### src/rtl/cla_decomposed_pipe.sv
// Pipelined carry-lookahead adder/subtractor: S1 registers generate/propagate, S2 resolves XOR-of-products carries.
// Latency 2 cycles accept->out_valid, one beat per cycle when unstalled.
// Backpressure: in_ready = !v1 | !out_valid | out_ready (combinational from out_ready, no skid buffer).
module cla_decomposed_pipe #(
  parameter int WIDTH = 8,
  parameter int GROUP = 4,
  parameter int TAG_W = 4
) (
  input  logic             clk,
  input  logic             rst_n,
  input  logic             in_valid,
  output logic             in_ready,
  input  logic [WIDTH-1:0] in_a,
  input  logic [WIDTH-1:0] in_b,
  input  logic             in_cin,
  input  logic             in_sub,
  input  logic [TAG_W-1:0] in_tag,
  output logic             out_valid,
  input  logic             out_ready,
  output logic [WIDTH-1:0] out_sum,
  output logic             out_cout,
  output logic             out_ovf,
  output logic [TAG_W-1:0] out_tag
);

  localparam int NG = (WIDTH + GROUP - 1) / GROUP;
  localparam int PW = NG * GROUP;

  logic             v1_q, v1_d;
  logic [WIDTH-1:0] g_q, g_d, p_q, p_d;
  logic             c0_q, c0_d;
  logic [TAG_W-1:0] tag1_q, tag1_d;

  logic             ovld_q, ovld_d;
  logic [WIDTH-1:0] sum_q, sum_d;
  logic             cout_q, cout_d, ovf_q, ovf_d;
  logic [TAG_W-1:0] tag2_q, tag2_d;

  logic             s1_adv, s2_adv;
  logic [WIDTH-1:0] bb;
  logic [PW-1:0]    gx, px;
  logic [PW:0]      c;
  logic             acc, prod, cg;

  assign s2_adv   = !ovld_q | out_ready;
  assign s1_adv   = !v1_q | s2_adv;
  assign in_ready = s1_adv;

  // Nonlinear (AND) and linear (XOR) terms are captured separately at the S1 boundary.
  always_comb begin
    bb     = in_sub ? ~in_b : in_b;
    v1_d   = v1_q;
    g_d    = g_q;
    p_d    = p_q;
    c0_d   = c0_q;
    tag1_d = tag1_q;
    if (s1_adv) begin
      v1_d = in_valid;
      if (in_valid) begin
        g_d    = in_a & bb;
        p_d    = in_a ^ bb;
        c0_d   = in_sub | in_cin;
        tag1_d = in_tag;
      end
    end
  end

  // Within a group the product terms are mutually exclusive, so XOR accumulation equals OR;
  // group carries ripple. Padding bits above WIDTH have g=p=0 and never affect real carries.
  always_comb begin
    gx   = PW'(g_q);
    px   = PW'(p_q);
    c    = '0;
    c[0] = c0_q;
    cg   = c0_q;
    acc  = 1'b0;
    prod = 1'b1;
    for (int gi = 0; gi < NG; gi++) begin
      for (int j = 0; j < GROUP; j++) begin
        acc  = 1'b0;
        prod = 1'b1;
        for (int k = GROUP - 1; k >= 0; k--) begin
          if (k <= j) begin
            acc  = acc ^ (prod & gx[gi*GROUP + k]);
            prod = prod & px[gi*GROUP + k];
          end
        end
        c[gi*GROUP + j + 1] = acc ^ (prod & cg);
      end
      cg = c[gi*GROUP + GROUP];
    end
  end

  always_comb begin
    ovld_d = ovld_q;
    sum_d  = sum_q;
    cout_d = cout_q;
    ovf_d  = ovf_q;
    tag2_d = tag2_q;
    if (s2_adv) begin
      ovld_d = v1_q;
      if (v1_q) begin
        sum_d  = p_q ^ c[WIDTH-1:0];
        cout_d = c[WIDTH];
        ovf_d  = c[WIDTH-1] ^ c[WIDTH];
        tag2_d = tag1_q;
      end
    end
  end

  always_ff @(posedge clk or negedge rst_n) begin
    if (!rst_n) begin
      v1_q   <= 1'b0;
      g_q    <= '0;
      p_q    <= '0;
      c0_q   <= 1'b0;
      tag1_q <= '0;
      ovld_q <= 1'b0;
      sum_q  <= '0;
      cout_q <= 1'b0;
      ovf_q  <= 1'b0;
      tag2_q <= '0;
    end else begin
      v1_q   <= v1_d;
      g_q    <= g_d;
      p_q    <= p_d;
      c0_q   <= c0_d;
      tag1_q <= tag1_d;
      ovld_q <= ovld_d;
      sum_q  <= sum_d;
      cout_q <= cout_d;
      ovf_q  <= ovf_d;
      tag2_q <= tag2_d;
    end
  end

  assign out_valid = ovld_q;
  assign out_sum   = sum_q;
  assign out_cout  = cout_q;
  assign out_ovf   = ovf_q;
  assign out_tag   = tag2_q;

endmodule

### config.mk
export PLATFORM = ihp-sg13g2
export DESIGN_NAME = cla_decomposed_pipe
export DESIGN_NICKNAME = d
export VERILOG_FILES = /design/src/rtl/cla_decomposed_pipe.sv
export SDC_FILE = /design/constraint.sdc
export NUM_CORES = 1
export LEC_CHECK = 0
export ABC_AREA = 1
export BUFFER_PORTS_ARGS = -buffer_cell sg13g2_buf_4
export CORE_AREA = 20 20 100 111
export DETAILED_ROUTE_END_ITERATION = 10
export DIE_AREA = 0 0 120 131
export PLACE_DENSITY_LB_ADDON = 0.25
export SETUP_SLACK_MARGIN = 0.15
export SLEW_MARGIN = 30
export SYNTH_ARGS = -nofsm -noshare
export SYNTH_HDL_FRONTEND = slang
export SYNTH_SLANG_ARGS = --single-unit
### constraint.sdc
create_clock -name clk -period 1.82 [get_ports clk]
set_clock_uncertainty 0.1 [all_clocks]
set_input_delay 0.091 -clock clk [delete_from_list [all_inputs] [get_ports clk]]
set_output_delay 0.091 -clock clk [all_outputs]
set_load 0.02 [all_outputs]
Word level (Yosys, flattened, before mapping)
Cells that the tools add are included.
{"block": "word_totals", "reg_bits": 37, "in_bits": 26, "out_inout_bits": 16, "wordCells": 75}
{"block": "classes", "n_mux": 1, "bitwise": 60, "reduce_logical": 4}
{"operator": "bitwise AND 1 bit", "count": 32}
{"operator": "bitwise XOR 1 bit", "count": 21}
{"operator": "bitwise XOR 8 bit", "count": 2}
{"operator": "bitwise AND 8 bit", "count": 1}
{"operator": "two-way mux 8 bit", "count": 1}
{"operator": "inverter 8 bit", "count": 1}
{"operator": "AND reduction 2 bit", "count": 2}
{"operator": "bitwise OR 1 bit", "count": 3}
{"operator": "zero test 1 bit", "count": 2}

Logic depth before layout (Yosys ltp)
Gate-level depths: netlist (run 1).
{"block": "logic_depth", "depth_word": 8, "depth_mapped": 16, "ltp_nobuf": 16}

Worst setup path before layout (run 1)
OpenSTA, ideal clock, no wires.
{"block": "synth_path", "path_kind": "register -> register", "startpoint": "register c0_q", "endpoint": "register ovf_q (netlist: out_ovf)", "setup_ns": 0.119, "arrival_time_ns": 1.165, "required_ns": 1.601, "slack_ns": 0.436, "stages_incl_launch_ff": 16, "n_path_buf": 0, "synth_period_minus_slack_ns": 1.384, "cell_sequence": "dfrbpq_1 -> nand2_2 -> nand2_2 -> nand3_1 -> nor3_2 -> nand2_2 -> nand2_2 -> nand3_1 -> nand2_2 -> nand3_1 -> nand2_2 -> nand2_2 -> nand2_2 -> nand3_1 -> nand2_1 -> nand2_1"}
{"block": "synth_via", "elab_chain_len": 5, "elab_cells_between_ends": 7}
{"element": "start: declaration", "line_no": "31", "rtl": "logic c0_q, c0_d;"}
{"element": "start signal: assignment", "line_no": "116", "rtl": "c0_q <= 1'b0;"}
{"element": "start signal: assignment", "line_no": "127", "rtl": "c0_q <= c0_d;"}
{"element": "bitwise AND 1 bit *", "line_no": "88", "rtl": "c[gi*GROUP + j + 1] = acc ^ (prod & cg);"}
{"element": "bitwise XOR 1 bit *", "line_no": "88"}
{"element": "bitwise AND 1 bit", "line_no": "88"}
{"element": "bitwise XOR 1 bit", "line_no": "88"}
{"element": "bitwise XOR 1 bit *", "line_no": "105", "rtl": "ovf_d = c[WIDTH-1] ^ c[WIDTH];"}
{"element": "end signal: assignment", "line_no": "132", "rtl": "ovf_q <= ovf_d;"}
{"element": "end: declaration", "line_no": "36", "rtl": "logic cout_q, cout_d, ovf_q, ovf_d;"}
Every way passes the cells marked *; elsewhere a longest branch is shown, timed or not.
A chain may end at the register's enable or synchronous reset.

Worst setup path in the final report (run 1)
Same ends and word-level chain as after synthesis.

==> metrics.txt, run 1 <==
vias in the first global route=about 1.6k; grt ovf=0; number of iterations in the first detailed-routing pass=4; power per cell area=517 mW/mm^2; CP max FO=4; WL/cell=approximately 20 um; 1st-iter DRT viols=95; RSZ-0062 raised after global routing=no; Worst EP required=approximately 1800 ps; cells after synthesis=210; syn nets=236; Seq/Total Area, Yosys=53.6%; Via Count=1529; Crit path arrival time=1550 ps; n_diodes=0; Worst-Skew Late Latency=220 ps; Hold WS=12.9 ps; Yosys warning count=1; DRC viols=0; Die Y=131 um; fin nets=311; kind of critical path=register to register; crit start category=register; htree depth=3; final wirelength=around 5.8 mm; fmax=648 MHz; Worst Tran Pin Value=229 ps; Root Driver=buf_4; Sequential Area=0.00181 mm^2; Tmin final=1540 ps; share of cells above drive strength 1=22.0%; tapcell count=0; Setup TNS=0 ps; hold depth=3; vias per cell=5.35; Row Count=23; DP Wirelength=4.54 mm; port bufs=41; # setup viols final=0; Area growth, synth to finish=31.1%; R2R depth=14; largest net degree at the start of global routing=9; Clock transition at path regs=40 ps; CTS Buffer Depth=2; Syn Area/Cell=16.1 um^2; reg2reg start=c0_q; Post-Synthesis Cell Area=0.00338 mm^2; R2R Setup Slk=280 ps; initial antenna violation count=0; Multi-input gate area=0.00137 mm^2; endpoint type of the worst setup path=register; final hold violations=0; Yosys cell types=17; count of state elements after synthesis=37; VDD IR max=6.03 mV; Placed Area=0.00402 mm^2; CTS tree=done; Die Area=about 0.016 mm^2; Final GP Congestion=~0.5; final slew viol count=0; status=completed; CTS buffer count=9; core area=0.00693 mm^2; I/O Pins=42; hold crit path type=input port to register; Design Area, Final=between 0.004 and 0.005 mm^2; Fill cells=approximately 350; global-route wire length before repair=9.58 mm; Worst Min Path Start=in_sub; die width=120 um; Initial Utilization=48.8%; Leakage=roughly 190 nW; fin crit share=84.8%; max-fanout violation count=0; GRT Overall Usage=5.48%; post-route ant nets=0; Worst Setup SP=c0_q; CTS Sinks=37; slew margin rel.=90.9%; Max-Cap Viols=0
through the flow:
| step | utilization [%] | total power (W) | std cells | setup slack, ps |
|---|---|---|---|---|
| 6_report | 64.0 | 0.00229 | 286 | 276 |
| 5_1_grt | 64.0 | 0.00240 | 286 | 151 |
| 4_1_cts | 63.9 | 0.00231 | 286 | 263 |
| 3_5_place_dp | 58.0 | 0.00192 | 258 | 310 |
| 3_3_place_gp | 58.0 | 0.00191 | 258 | 367 |
| 2_1_floorplan | - | 0.00169 | 210 | 436 |
placed cells by master (no fill, tap or decap):
master | netlist | layout
nor3_2 | 1 | 1
nand4_1 | 1 | 1
nor2_1 | 10 | 9
nand2b_1 | 1 | 1
nand3_1 | 18 | 18
o21ai_1 | 23 | 23
buf_4 | 1 | 50
inv_2 | 1 | 1
dfrbpq_1 | 37 | 37
dlygate4sd3_1 | 0 | 16
nand2_2 | 10 | 10
xnor2_1 | 9 | 9
mux2_1 | 6 | 6
buf_1 | 4 | 12
inv_1 | 27 | 30
a21oi_1 | 22 | 22
nand2_1 | 31 | 31
xor2_1 | 8 | 8
nor2_2 | 0 | 1
state kept, by name, summed over array words and instances (netlist names):
register,count
c0_q,1
g_q,8
out_cout,1
out_ovf,1
out_sum,8
out_tag,4
out_valid,1
p_q,8
tag1_q,4
v1_q,1
synthesized netlist by cell type:
cell type	instances	area share [%]
buf_1	4	0.86
inv_2	1	0.21
xnor2_1	9	3.9
inv_1	27	4.3
nand2_1	31	6.7
nand2b_1	1	0.27
nand2_2	10	3.2
buf_4	1	0.43
dfrbpq_1	37	54
nand3_1	18	4.8
nor3_2	1	0.48
o21ai_1	23	6.2
nand4_1	1	0.32
mux2_1	6	3.2
a21oi_1	22	5.9
nor2_1	10	2.1
xor2_1	8	3.4
report_power, final:
group	internal [W]	switching, W
combinational	0.000267	0.000276
sequential	0.00131	0.0000754
clock	0.000186	0.000178
total	0.00176	0.000529
cell families (layout without fill, tap and decap cells):
kind of cell | count (synthesis) | after routing | synth area share [%]
AOI/OAI and AO/OA | 45 | 45 | 12.1
xor gates and xnor gates | 17 | 17 | 7.30
muxes | 6 | 6 | 3.22
and+or+nand+nor | 72 | 72 | 17.9
DFF | 37 | 37 | 53.6
buffers and inverters | 33 | 109 | 5.85
critical path, stage by stage (launching register included):
cell,delay [ps]
dfrbpq_1,220
nand2_2,90
nand2_2,40
nand3_1,160
nor3_2,140
nand2_1,80
nand3_1,70
nand2_1,70
nand2_2,50
nand3_1,90
nand2_2,70
nand3_1,100
nand3_1,70
nand2_1,50
nand2_1,30
repair_timing:
action | in CTS | in global routing
gates resized for setup | 0 | 1
hold endpoints to repair | 24 | 0
setup buffers | 0 | 0
endpoints found under the setup margin | 0 | 4
hold buffers | 16 | 0
cell type report:
| class | instances | area share, % |
|---|---|---|
| Multi-Input combinational cell | 140 | 31.0 |
| Clock inverter | 3 | 0.369 |
| Timing Repair Buffer | 69 | 21.3 |
| Sequential cell | 37 | 40.9 |
| Inverter | 28 | 3.48 |
| Clock buffer | 9 | 2.95 |
worst paths after layout:
kind,endpoint
max in group asynchronous,g_q[2]
worst min-delay path,c0_q
worst min register to register,out_sum[0]
worst max register to register,out_ovf
min in group asynchronous,out_sum[3]
worst max-delay path,out_ovf
routing by layer:
layer / vias up / GRT usage (%) / share of wire, % / wire [um]
Metal5: - / 0 / 0 / 0
Metal4: 0 / 0.0891 / 1.3 / 78
Metal1: 862 / - / - / -
Metal2: 653 / 13.6 / 54 / 3110
Metal3: 14 / 8.79 / 45 / 2610
Power figures use the tool's default switching activity.
==> inputs of run 2 (changes only) <==
==> constraint.sdc (replaced) <==
create_clock -name clk -period 1.56 [get_ports clk]
set_clock_uncertainty 0.1 [all_clocks]
set_input_delay 0.078 -clock clk [delete_from_list [all_inputs] [get_ports clk]]
set_output_delay 0.078 -clock clk [all_outputs]
set_load 0.02 [all_outputs]
==> metrics.txt, run 2 (synthesis results as in run 1) <==
Worst Min Path Start=in_sub; CP max FO=4 (unchanged); final wirelength=6.04 mm (+4.1%); Max-Cap Viols=0 (unchanged); RSZ-0062 raised after global routing=yes; Sequential Area=0.00182 mm^2 (+0.40%); vias per cell=5.40 (+0.96%); sequential power share=59.7% (-0.7 points); commonest non-fill, non-tap cells in the layout=buf_4 (50), dfrbpq_1 (33), inv_1 (28), nand2_1 (27), o21ai_1 (23); # setup viols final=0 (unchanged); CTS buffer count=9 (unchanged); Via Count=1603 (+4.8%); crit start category=register; crit path setup slack, layout=74.7 ps (-202 ps); endpoint type of the worst setup path=register; status=completed; Initial Utilization=48.8% (unchanged); Die Area=0.0157 mm^2 (unchanged); Tmin final=1490 ps (-58.2 ps); vias in the first global route=1740 (+8.0%); DRC viols=0 (unchanged); htree depth=3 (unchanged); DP Wirelength=4.67 mm (+2.8%); largest net degree at the start of global routing=9 (unchanged); Row Count=23 (unchanged); hold depth=3 (unchanged); tapcell count=0 (unchanged); Area growth, synth to finish=34.2%; Metal3 wire len=2.61 mm (+0.12%); core area=0.00693 mm^2 (unchanged); die width=120 um (unchanged); clock share of power=15.5% (-0.4 points); WL/cell=20.3 um (+0.25%); max-fanout violation count=0 (unchanged); DR WL Metal4=115 um (+47%); Worst Tran Pin Value=224 ps (-5.02 ps); Fill cells=363 (+2.8%); Leakage=179 nW (-4.8%); reg2reg start=c0_q; CTS Buffer Depth=2 (unchanged); CTS Sinks=37 (unchanged); GRT Overall Usage=5.65% (+0.17 points); I/O Pins=42 (unchanged); reg-to-reg endpoint=out_sum[7]; fin nets=322 (+3.5%); Clock transition at path regs=40 ps (about the same); Final GP Congestion=0.509 (-0.74%); port bufs=41 (unchanged); grt ovf=0 (unchanged); combinational group share of total power=24.9% (+1.2 points); slew margin rel.=91.1% (+0.20 points); Worst-Skew Late Latency=220 ps (about the same); initial antenna violation count=0 (unchanged); hold crit path type=input port to register; kind of critical path=register to register; VDD IR max=6.43 mV (+6.7%); Metal2 WL=3.31 mm (+6.4%); n_diodes=0 (unchanged); final slew viol count=0 (unchanged); Worst EP required=1560 ps (-260 ps); fmax=673 MHz (+3.9%); setup slack at placement=82.6 ps (-228 ps); internal power=0.00208 W (+18%); global-route wire length before repair=10.0 mm (+4.4%); fin crit share=95.2% (+10 points); number of iterations in the first detailed-routing pass=4 (unchanged); NetSw=0.000635 W (+20%); Root Driver=buf_4; R2R depth=15 (+1); CTS tree=done; Crit path arrival time=1480 ps (-70 ps); 1st-iter DRT viols=66 (-31%); Multi-input gate area=0.00138 mm^2 (+0.79%); Hold Path End=c0_q; most common cell after layout, fill and taps aside=buf_4; power per cell area=599 mW/mm^2 (+16%); Die Y=131 um (unchanged); final hold violations=0 (unchanged); post-layout util=65.5% (+1.5 points); switching part of the total=23.3% (+0.23 points); share of cells above drive strength 1=25.3% (+3.2 points); R2R Setup Slk=70 ps (-200 ps); post-route ant nets=0 (unchanged)
## run 2: cell types whose count changed in the layout (fill, tap and decap cells not counted), sizes merged
cell  change
buf      +11
## run 2: worst max path at each step
stage / from / end / slack, ps / depth (start not counted)
final: c0_q / out_sum[7] / 70 / 15
after global routing: p_q[0] / out_ovf / -70 / 15
after CTS: p_q[0] / out_ovf / 130 / 15
after detailed placement: g_q[1] / out_ovf / 80 / 15
after global placement: g_q[1] / out_ovf / 150 / 15
after floorplan: c0_q / out_ovf / 180 / 15
## run 2: area by class of cell
type	instances	area share [%]
clock buffers	9	2.88
repair buffers	80	22.7
multi-input cells	140	30.5
flip-flops and latches	37	40.1
inverters	28	3.48
clock inverters	3	0.360
## run 2: per-layer routing
metal | vias up | track usage [%] | part of all wire (%)
Metal1 | 882 | - | -
Metal5 | - | 0 | 0
Metal4 | 0 | 0 | 1.9
Metal3 | 26 | 8.93 | 43
Metal2 | 695 | 14.3 | 55
## run 2: power by group through the flow
stage	clock (W)	sequential (W)	combinational [W]
6_report	0.000420	0.00162	0.000676
5_1_grt	0.000473	0.00164	0.000749
4_1_cts	0.000433	0.00162	0.000662
3_5_place_dp	0	0.00163	0.000618
3_3_place_gp	0	0.00163	0.000607
2_1_floorplan	0	0.00168	0.000292
## run 2: per-stage QoR
stage | hold slack, ps | std cells | cell area, um^2 | setup TNS, ps | power, W
finish | 6.28 | 297 | 4540 | 0 | 0.00272
detailed placement | 147 | 261 | 4040 | 0 | 0.00225
floorplan | 75.0 | 210 | 3380 | 0 | 0.00197
global placement | 145 | 261 | 4040 | 0 | 0.00223
CTS | 3.13 | 295 | 4500 | 0 | 0.00272
global route | 7.80 | 297 | 4540 | -167 | 0.00286
## run 2: worst max-delay path: stages, from the launching register on
cell	delay [ps]
dfrbpq_2	210
nand2_2	70
nand2_2	40
nand3_1	100
nor3_2	120
nand2_1	70
nand3_1	70
nand2_1	80
nand2_2	50
nand3_1	90
nand2_2	70
buf_1	90
inv_2	40
nand2_2	30
nand3_1	100
o21ai_1	50
## run 2: timing repair
action                     CTS  global route
hold buffers                16             0
setup endpoints to repair    3             8
resized for setup            4             9
pin swaps                    8             7
hold endpoints to repair    28             0
setup buffers                6             2
==> inputs of run 3 (changes only) <==
--- a/config.mk
+++ b/config.mk
@@ -7,9 +7,10 @@
 export LEC_CHECK = 0
 export ABC_AREA = 1
 export BUFFER_PORTS_ARGS = -buffer_cell sg13g2_buf_4
-export CORE_AREA = 20 20 100 111
+export CORE_AREA = 20 20 104 107
 export DETAILED_ROUTE_END_ITERATION = 10
-export DIE_AREA = 0 0 120 131
+export DIE_AREA = 0 0 124 127
+export MAX_ROUTING_LAYER = Metal4
 export PLACE_DENSITY_LB_ADDON = 0.25
 export SETUP_SLACK_MARGIN = 0.15
 export SLEW_MARGIN = 30
==> metrics.txt, run 3 (synthesis results as in run 1) <==
status=completed; port bufs=41 (unchanged); CTS Sinks=37 (unchanged); Clock transition at path regs=50 ps (about the same); WL/cell=21.9 um (+7.9%); reg-to-reg endpoint=out_ovf; hold crit path type=input port to register; 1st-iter DRT viols=117 (+77%); CTS Buffer Depth=2 (unchanged); Die Area=0.0157 mm^2 (+0.18%); setup slack at placement=37.7 ps (-44.8 ps); Area growth, synth to finish=35.5%; Via Count=1637 (+2.1%); Crit path arrival time=1500 ps (+20 ps); Placed Area=0.00404 mm^2 (unchanged); Fill cells=363 (unchanged); fin nets=326 (+1.2%); R2R depth=16 (+1); Overall Power=0.00275 W (+1.2%); # setup viols final=0 (unchanged); endpoint type of the worst setup path=register; Tmin final=1490 ps (+7.15 ps); final slew viol count=0 (unchanged); fmax=670 MHz (-0.48%); Worst EP required=1570 ps (about the same); R2R Setup Slk=70 ps (about the same); grt ovf=0 (unchanged); final hold violations=0 (unchanged); GRT Overall Usage=8.30% (+2.6 points); Root Driver=buf_4; DP Wirelength=4.76 mm (+1.9%); I/O Pins=42 (unchanged); initial antenna violation count=0 (unchanged); DRC viols=0 (unchanged); global-route wire length before repair=10.3 mm (+2.5%); Row Count=22 (-4.3%); Initial Utilization=48.7% (-0.13 points); Leakage=179 nW (+0.17%); tapcell count=0 (unchanged); most common cell after layout, fill and taps aside=buf_4; reg2reg start=g_q[1]; Worst Tran Pin Value=230 ps (+6.42 ps); post-route ant nets=0 (unchanged); core area=0.00695 mm^2 (+0.26%); Max-Cap Viols=0 (unchanged); CP max FO=4 (unchanged); kind of critical path=register to register; Design Area, Final=0.00458 mm^2 (+0.96%); hold depth=4 (+1); n_diodes=0 (unchanged); Final GP Congestion=0.622 (+22%); RSZ-0062 raised after global routing=yes; power per cell area=600 mW/mm^2 (+0.20%); vias per cell=5.44 (+0.76%); commonest non-fill, non-tap cells in the layout=buf_4 (50), dfrbpq_1 (31), inv_1 (29), buf_1 (25); Worst Min Path Start=in_b[6]; Worst-Skew Late Latency=220 ps (about the same); htree depth=3 (unchanged); largest net degree at the start of global routing=9 (unchanged); fin crit share=95.7% (+0.46 points); CTS tree=done; VDD IR max=4.99 mV (-22%); crit path setup slack, layout=67.5 ps (-7.15 ps); max-fanout violation count=0 (unchanged); CTS buffer count=9 (unchanged); vias in the first global route=1676 (-3.7%); die width=124 um (+3.3%); Die Y=127 um (-3.1%); share of cells above drive strength 1=26.2% (+0.99 points); crit start category=register; final wirelength=6.60 mm (+9.3%); number of iterations in the first detailed-routing pass=4 (unchanged); Hold Path End=g_q[6]; slew margin rel.=90.8% (-0.26 points)
[run 3: cell types whose count changed in the layout (fill, tap and decap cells not counted), sizes merged]
cell	delta
buf	+4
[run 3: where the power goes]
| group | switching [W] | internal, W |
|---|---|---|
| Combinational | 0.000351 | 0.000341 |
| Sequential | 0.0000910 | 0.00153 |
| Clock | 0.000217 | 0.000217 |
[run 3: worst max path at each step]
stage / from / to / slack (ps) / depth (start not counted)
after CTS: p_q[2] / out_ovf / 110 / 16
after global placement: g_q[1] / out_ovf / 130 / 15
final: g_q[1] / out_ovf / 70 / 16
after global routing: g_q[1] / out_ovf / -60 / 16
after detailed placement: g_q[1] / out_ovf / 40 / 15
after floorplan: c0_q / out_ovf / 180 / 15
[run 3: layout make-up]
class | count | area [um^2] | share of cell area [%]
Sequential cell | 37 | 1820 | 39.8
Multi-Input combinational cell | 140 | 1400 | 30.5
Timing Repair Buffer | 84 | 1060 | 23.0
Inverter | 28 | 156 | 3.41
Clock buffer | 9 | 131 | 2.85
Clock inverter | 3 | 16.3 | 0.356
[run 3: repair_timing]
| action | 4_1_cts | 5_1_grt |
|---|---|---|
| hold buffers | 16 | 0 |
| resized for setup | 9 | 8 |
| pin swaps | 12 | 7 |
| endpoints found under the hold margin | 27 | 0 |
| setup buffers | 7 | 5 |
| endpoints found under the setup margin | 3 | 8 |
[run 3: worst max-delay path, stage by stage (launching register included)]
cell and delay, ps:
dfrbpq_2 220, nand3_1 120, nand3_1 100, nand2_1 80, nand2_2 50, buf_1 90, nand2_2 50, nand2_2 40
nand3_1 90, nand2_2 50, nand3_1 80, nand2_2 70, nand2_2 60, nand2_2 40, nand3_1 70, nand2_1 40
nand2_1 40
[run 3: layer usage]
layer | track usage [%] | part of all wire, % | routed length (um)
Metal5 | - | 0 | 0
Metal4 | 0 | 3.2 | 211
Metal3 | 8.34 | 40 | 2630
Metal2 | 16.5 | 57 | 3760
[run 3: per-stage QoR]
| stage | cells | TNS, ps | utilization, % | hold WS, ps |
|---|---|---|---|---|
| after floorplan | 210 | 0 | - | 75.0 |
| after global placement | 261 | 0 | 58.2 | 147 |
| after detailed placement | 261 | 0 | 58.2 | 158 |
| after CTS | 296 | 0 | 65.1 | 17.5 |
| after global routing | 301 | -105 | 66.0 | 32.9 |
| final | 301 | 0 | 66.0 | 24.8 |
